<file path="src/rtl/ifu_pkg.sv">
// Shared types and constants for the instruction fetch unit.
// Optional timeout support is selected with the IFU_TIMEOUT_EN macro (see instr_fetch_unit).
package ifu_pkg;

  typedef enum logic [1:0] {
    IDLE = 2'd0,
    REQ  = 2'd1,
    WAIT = 2'd2,
    DONE = 2'd3
  } ifu_state_e;

  localparam int unsigned PC_STEP   = 4;
  localparam logic [31:0] NOP_INSTR = 32'h0;

endpackage

</file>
<file path="src/rtl/ifu_timeout_ctr.sv">
// Cycle counter bounding how long a fetch may wait for memory.
// Only instantiated when IFU_TIMEOUT_EN is defined.
module ifu_timeout_ctr #(
  parameter int unsigned TIMEOUT = 15
) (
  input  logic clk,
  input  logic rst,
  input  logic clear,
  input  logic enable,
  output logic expired
);

  localparam int unsigned CNT_W = $clog2(TIMEOUT + 1);

  logic [CNT_W-1:0] cnt_q, cnt_d;

  // The cycle entering REQ counts as zero, so expiry lands on the TIMEOUT-th request cycle.
  assign expired = (cnt_q == CNT_W'(TIMEOUT - 1));

  always_comb begin
    cnt_d = cnt_q;
    if (clear) begin
      cnt_d = '0;
    end else if (enable && !expired) begin
      cnt_d = cnt_q + 1'b1;
    end
  end

  always_ff @(posedge clk or posedge rst) begin
    if (rst) begin
      cnt_q <= '0;
    end else begin
      cnt_q <= cnt_d;
    end
  end

endmodule

</file>
<file path="src/rtl/instr_fetch_unit.sv">
// Fetches one instruction per request: latches PC, handshakes with memory, pulses IR/PC updates.
// Define IFU_TIMEOUT_EN to abort stalled fetches after TIMEOUT cycles and raise fetch_err.
module instr_fetch_unit
  import ifu_pkg::*;
#(
  parameter int unsigned ADDR_W  = 32,
  parameter int unsigned DATA_W  = 32,
  parameter int unsigned TIMEOUT = 15
) (
  input  logic              CLK,
  input  logic              RST,
  input  logic [ADDR_W-1:0] pc_in,
  input  logic              fetch_start,
  input  logic              flush,
  output logic              mem_req,
  output logic [ADDR_W-1:0] mem_addr,
  input  logic              mem_ack,
  input  logic [DATA_W-1:0] mem_rdata,
  output logic [DATA_W-1:0] ir_out,
  output logic              ir_valid,
  output logic [ADDR_W-1:0] next_pc,
  output logic              pc_wre,
  output logic              fetch_busy,
  output logic              fetch_err
);

  ifu_state_e        state_q, state_d;
  logic              mem_req_q, mem_req_d;
  logic [ADDR_W-1:0] mem_addr_q, mem_addr_d;
  logic [DATA_W-1:0] ir_q, ir_d;
  logic [ADDR_W-1:0] next_pc_q, next_pc_d;
  logic              ir_valid_q, ir_valid_d;
  logic              pc_wre_q, pc_wre_d;
  logic              fetch_err_q, fetch_err_d;
  logic              tmo_expired;
  logic              pc_lo_unused;

  // Fetch addresses are word aligned; the low PC bits never reach memory.
  assign pc_lo_unused = ^pc_in[1:0];

`ifdef IFU_TIMEOUT_EN
  ifu_timeout_ctr #(
    .TIMEOUT(TIMEOUT)
  ) u_timeout_ctr (
    .clk    (CLK),
    .rst    (RST),
    .clear  ((state_q == IDLE) && fetch_start),
    .enable ((state_q == REQ) || (state_q == WAIT)),
    .expired(tmo_expired)
  );
`else
  logic timeout_unused;
  assign timeout_unused = (TIMEOUT == 0);
  assign tmo_expired    = 1'b0;
`endif

  always_comb begin
    state_d     = state_q;
    mem_req_d   = mem_req_q;
    mem_addr_d  = mem_addr_q;
    ir_d        = ir_q;
    next_pc_d   = next_pc_q;
    ir_valid_d  = 1'b0;
    pc_wre_d    = 1'b0;
    fetch_err_d = fetch_err_q;
    case (state_q)
      IDLE: begin
        if (fetch_start) begin
          mem_addr_d  = {pc_in[ADDR_W-1:2], 2'b00};
          mem_req_d   = 1'b1;
          fetch_err_d = 1'b0;
          state_d     = REQ;
        end
      end
      REQ, WAIT: begin
        // Flush beats a same-cycle ack; ack beats a same-cycle timeout.
        if (flush) begin
          mem_req_d = 1'b0;
          state_d   = IDLE;
        end else if (mem_ack) begin
          ir_d       = mem_rdata;
          next_pc_d  = mem_addr_q + ADDR_W'(PC_STEP);
          mem_req_d  = 1'b0;
          ir_valid_d = 1'b1;
          pc_wre_d   = 1'b1;
          state_d    = DONE;
        end else if (tmo_expired) begin
          mem_req_d   = 1'b0;
          fetch_err_d = 1'b1;
          state_d     = IDLE;
        end else begin
          state_d = WAIT;
        end
      end
      DONE:    state_d = IDLE;
      default: state_d = IDLE;
    endcase
  end

  always_ff @(posedge CLK or posedge RST) begin
    if (RST) begin
      state_q     <= IDLE;
      mem_req_q   <= 1'b0;
      mem_addr_q  <= '0;
      ir_q        <= DATA_W'(NOP_INSTR);
      next_pc_q   <= '0;
      ir_valid_q  <= 1'b0;
      pc_wre_q    <= 1'b0;
      fetch_err_q <= 1'b0;
    end else begin
      state_q     <= state_d;
      mem_req_q   <= mem_req_d;
      mem_addr_q  <= mem_addr_d;
      ir_q        <= ir_d;
      next_pc_q   <= next_pc_d;
      ir_valid_q  <= ir_valid_d;
      pc_wre_q    <= pc_wre_d;
      fetch_err_q <= fetch_err_d;
    end
  end

  assign mem_req    = mem_req_q;
  assign mem_addr   = mem_addr_q;
  assign ir_out     = ir_q;
  assign next_pc    = next_pc_q;
  assign ir_valid   = ir_valid_q;
  assign pc_wre     = pc_wre_q;
  assign fetch_busy = (state_q != IDLE);
  assign fetch_err  = fetch_err_q;

endmodule
</file>
<file path="config.mk">
export PLATFORM = ihp-sg13g2
export DESIGN_NAME = instr_fetch_unit
export DESIGN_NICKNAME = d
export VERILOG_FILES = /design/src/rtl/ifu_pkg.sv /design/src/rtl/ifu_timeout_ctr.sv /design/src/rtl/instr_fetch_unit.sv
export SDC_FILE = /design/constraint.sdc
export NUM_CORES = 1
export LEC_CHECK = 0
export ABC_CLOCK_PERIOD_IN_PS = 6200
export BUFFER_PORTS_ARGS = -buffer_cell sg13g2_buf_2
export CORE_ASPECT_RATIO = 0.9
export CORE_MARGIN = 20
export CORE_UTILIZATION = 50
export DETAILED_ROUTE_END_ITERATION = 8
export PLACE_DENSITY = 0.84
export SETUP_SLACK_MARGIN = 0.2
export SLEW_MARGIN = 20
export SYNTH_ARGS = -nofsm -noshare
export SYNTH_HDL_FRONTEND = slang
export SYNTH_HIERARCHICAL = 1
export SYNTH_SLANG_ARGS = --single-unit
</file>
<file path="constraint.sdc">
create_clock -name CLK -period 6.2 [get_ports CLK]
set_input_delay 0.93 -clock CLK [delete_from_list [all_inputs] [get_ports CLK]]
set_output_delay 0.93 -clock CLK [all_outputs]
set_load 0.01 [all_outputs]
</file>
# ---- After elaboration in Yosys (flattened, before gate mapping)
# Index checks and enable logic that the tools add are counted.
dict set report op_classes {
  addsub 1
  n_eq_ne 5
  n_mux 11
  n_bitwise 1
  reduce_logical 7
}
# cell count
set ops {}
lappend ops {{32-bit by 3-bit adder with 32-bit output (second input constant)} 1}
lappend ops {{1-bit two-way mux} 7}
lappend ops {{2-bit case mux with 3 select lines} 1}
lappend ops {{3-bit AND reduction} 2}
lappend ops {{2-bit equality test (second input constant)} 2}
lappend ops {{2-bit two-way mux} 2}
lappend ops {{2-bit nonzero test} 2}
lappend ops {{3-bit != test (second input constant)} 1}
lappend ops {{2-bit by 1-bit equality test with 1-bit output (second input constant)} 1}
lappend ops {{2-bit logical NOT} 1}
lappend ops {{2-bit != test (second input constant)} 1}
lappend ops {{1-bit case mux with 2 select lines} 1}
lappend ops {{2-bit AND reduction} 1}
lappend ops {{2-bit OR reduction} 1}
lappend ops {{1-bit inverter} 1}
dict set report totals {
  ff_bits 98
  wordCells 31
}

# ---- Depth between registers and ports, before layout
dict set report depth {
  ltp_word 4
  depth_mapped 7
  depth_no_buf 5
}

# ---- Worst setup path after synthesis
# OpenSTA, ideal clock, no wires.
dict set report synth_timing {
  kind {input port to flip-flop}
  from {in flush}
  to {reg next_pc_q[26] (netlist: next_pc[26])}
  setup_time_ps 122
  t_arrival_ps 1521
  t_required_ps 6078
  slack_ps 4558
  path_stages 6
  path_buffers 2
  cell_sequence {inv_1 nand3_1 buf_1 buf_1 or4_1 nand4_1}
}
dict set report synth_between {
  elab_chain_cells 2
}
# element line_no
set synth_rtl {}
lappend synth_rtl {{start, declared} instr_fetch_unit.sv:14} ;# input logic flush,
lappend synth_rtl {{1-bit inverter (no source line)} -}
lappend synth_rtl {{3-bit AND reduction (no source line)} -}
lappend synth_rtl {{end signal, assigned} instr_fetch_unit.sv:115} ;# next_pc_q <= next_pc_d;
lappend synth_rtl {{end, declared} instr_fetch_unit.sv:31} ;# logic [ADDR_W-1:0] next_pc_q, next_pc_d;
# Every way passes these cells.
# A chain may end at the register's enable or synchronous reset.

# ---- Worst setup path in the final report
dict set report layout_timing {
  from {in flush}
  to {reg ir_q[9] (netlist: ir_out[9])}
}
dict set report layout_between {
  elab_chain_cells 2
}
# element line_no
set layout_rtl {}
lappend layout_rtl {{1-bit inverter (no source line)} -}
lappend layout_rtl {{3-bit AND reduction (no source line)} -}
lappend layout_rtl {{end signal, assigned} instr_fetch_unit.sv:105} ;# ir_q <= DATA_W'(NOP_INSTR);
lappend layout_rtl {{end signal, assigned} instr_fetch_unit.sv:114} ;# ir_q <= ir_d;
lappend layout_rtl {{end, declared} instr_fetch_unit.sv:30} ;# logic [DATA_W-1:0] ir_q, ir_d;
# Every way passes these cells.

==> impl_metrics.env <==
export IMPL_outcome="finished with violations"
export IMPL_violations="max-fanout violations"
export IMPL_cp_required_ns=6.41
export IMPL_die_y_um=160
export IMPL_fin_crit_sh_pct=32.9
export IMPL_sequentialPowerShare_pct=56.9
export IMPL_slowest_stage="nand3_1"
export IMPL_path_cells="buf_2, inv_1, nand3_1, inv_2, buf_1, buf_1, mux2_1"
export IMPL_drt_iter0_drc=196
export IMPL_synth_distinct_cells=27
export IMPL_drv_fanout=1
export IMPL_fp_dieW_um=174
export IMPL_cp_arrival_ns=2.26
export IMPL_viasPerCell=6.24
export IMPL_clock_path_buffers=2
export IMPL_synth_area_leaders="dfrbpq_1, mux2_1, nand2_1"
export IMPL_post_route_drc_count=0
export IMPL_power_density_nw_per_um2=252
export IMPL_worstSetupPathType="primary input to flip-flop"
export IMPL_grt_busiest_layer="Metal2"
export IMPL_p_int_uw=1830
export IMPL_cts_root_buf="buf_4"
export IMPL_yosysWarnings=3
export IMPL_yosysSeqAreaShare_pct=58.4
export IMPL_vias=3575
export IMPL_finalCriticalPeriod_ns=2.04
export IMPL_worst_setup_path_end_kind="flip-flop"
export IMPL_ir_drop_v=0.00214
export IMPL_total_power_uw=2510
export IMPL_drtPass1Iterations=4
export IMPL_gr_usage_metal2_pct=21.2
export IMPL_path_common_cell="buf_1"
export IMPL_finalSetupViolations=0
export IMPL_fin_skew_ns=0.00312
export IMPL_netlist_area_um2=8050
export IMPL_fmax_mhz=490
export IMPL_cts_sinks=96
export IMPL_hold_path_class="flip-flop to flip-flop"
export IMPL_grt_ovfl_total=0
export IMPL_grt_max_degree=17
export IMPL_cts_buffers=17
export IMPL_worstMarginPinSlew_ns=0.305
export IMPL_gp_congestion=0.615
export IMPL_finalWirelength_um=17700
export IMPL_critPathMaxFanout=8
export IMPL_post_cts_hold_buffer_count=0
export IMPL_antenna_found_initial=0
export IMPL_synth_top_area_share_pct=58.4
export IMPL_setup_ws_ns=4.16
export IMPL_drtAntennaViolNets=0
export IMPL_start_util_pct=51.5
export IMPL_drive_gt1_share_pct=31.6
export IMPL_grt_use_metal4_pct=0.114
export IMPL_gr_usage_metal3_pct=13.6
export IMPL_max_cap_viol_count=0
export IMPL_synth_top_cell_by_area="dfrbpq_1"
export IMPL_cp_start_kind="primary input"
export IMPL_taps=0
export IMPL_synth_cells=381
export IMPL_synth_seq_cells=96
export IMPL_place_worst_setup_slack_ns=3.85
export IMPL_area_delta_synth_final_pct=23.8
export IMPL_avgSynthCellArea_um2=21.1
export IMPL_place_hpwl_um=14300
export IMPL_clk_pin_slew_ns=0.03
export IMPL_fin_tns_setup_ns=0
export IMPL_grt_pass1_vias=3682
export IMPL_rsz0062_at_grt="false"
export IMPL_ioPinCount=170
export IMPL_finalHoldViolCount=0
export IMPL_sw_frac_of_total_pct=26.8
export IMPL_core_area_um2=15600
export IMPL_htreeDepth=4
export IMPL_clock_latency_ns=0.33
export IMPL_cpPeakStageDelay_ns=0.29
export IMPL_maxSlewViolCount=0
export IMPL_diodes=0
export IMPL_row_count=31
export IMPL_clkPwrFrac_pct=13.6
export IMPL_p_leak_uw=0.427
export IMPL_grt_util_all_layers_pct=8.49
export IMPL_pwr_share_comb_pct=29.5
export IMPL_grt_pass1_wl_um=26600
export IMPL_die_area_um2=27900
export IMPL_post_cts_setup_buffer_count=0
export IMPL_wire_per_inst_um=30.8
export IMPL_cts_resized_gates=0
export IMPL_max_slew_margin_pct=87.8
export IMPL_p_sw_uw=672
export IMPL_cts_tree="built"
export IMPL_nets=644
export IMPL_port_buffers=162
-- synth_stat cells --
cell type / count
xor2_1: 9
inv_2: 1
a22oi_1: 1
nand2_1: 40
inv_1: 10
buf_8: 1
o21ai_1: 31
a21o_1: 1
nand3b_1: 3
mux2_1: 62
or2_1: 1
mux2_2: 1
xnor2_1: 7
tielo: 1
nand4_1: 20
nand3_1: 23
and4_1: 15
and3_1: 3
buf_1: 17
nor3_1: 2
and2_1: 3
nor4_1: 6
or4_1: 13
dfrbpq_1: 96
buf_4: 1
nor2_1: 2
buf_2: 11
-- metal layers --
metal   share of wire, %  wire (µm)
Metal5              0.14         24
Metal4               2.2        391
Metal3                46       8170
Metal2                51       9090
-- power groups by stage --
stage / combinational, µW / sequential (µW) / clock [µW]
after floorplan: 361 / 1450 / 0
after global placement: 732 / 1420 / 0
after detailed placement: 745 / 1440 / 0
after CTS: 752 / 1430 / 348
after global routing: 808 / 1460 / 369
final: 739 / 1430 / 341
-- flip-flops by register name, indices dropped and copies added (netlist names) --
name / count
ir_out: 32
mem_addr: 30
mem_req: 1
next_pc: 30
pc_wre: 1
state_q: 2
-- cell usage in the layout, fill, tap and decap left out --
cell,count
inv_2,1
and3_1,3
nor2_1,2
a21o_1,1
o21ai_1,31
xnor2_1,7
dfrbpq_1,96
mux2_1,62
a22oi_1,1
or4_1,13
nand3_1,23
nand2_1,40
buf_4,1
inv_1,10
buf_8,16
buf_1,39
nor4_1,6
buf_2,162
nand3b_1,3
nor3_1,2
tielo,5
mux2_2,1
xor2_1,9
nand4_1,20
or2_1,1
and2_1,3
and4_1,15
-- final timing paths --
kind | start | end | slack, ns | cells past startpoint
max in group asynchronous | RST | mem_addr[14]$_DFFE_PP0P_ | 4.33 | 6
worst min-delay path | next_pc[11]$_DFFE_PP0P_ | next_pc[11]$_DFFE_PP0P_ | 0.28 | 2
min in group asynchronous | RST | ir_out[25]$_DFFE_PP0P_ | 0.92 | 2
worst min register to register | next_pc[11]$_DFFE_PP0P_ | next_pc[11]$_DFFE_PP0P_ | 0.28 | 2
worst max register to register | state_q[1]$_DFFE_PP0P_ | ir_out[9]$_DFFE_PP0P_ | 4.45 | 6
worst max-delay path | flush | ir_out[9]$_DFFE_PP0P_ | 4.16 | 7
-- cells by family after synthesis --
group	count (synthesis)	synth area share, %
flops	96	58.4
buf+inv	41	4.01
other cells	1	0.0902
compound gates	33	3.79
mux	63	14.2
simple gates	131	16.6
xor+xnor	16	2.89
-- worst max-delay path: cells and delay by family --
family	cells	cell delay, ns
buffers and inverters	5	0.81
and+or+nand+nor	1	0.29
muxes	1	0.22
-- stage by stage --
stage / hold slack [ns] / utilization [%] / cell area (µm²) / std cells
floorplan: 0.287 / - / 8080 / 385
global placement: 0.272 / 61.2 / 9570 / 556
CTS: 0.285 / 63.7 / 9960 / 573
global route: 0.299 / 63.7 / 9960 / 573
finish: 0.283 / 63.7 / 9960 / 573
detailed placement: 0.276 / 61.2 / 9570 / 556
-- cell type report --
type                    instances  area, µm²
clock buffers                  17        392
fillers                       754       5680
inverters                      11       61.7
multi-input cells             243       3020
flip-flops and latches         96       4700
tie cells                       5       36.3
repair buffers                201       1750
(Power assumes the default switching activity.)
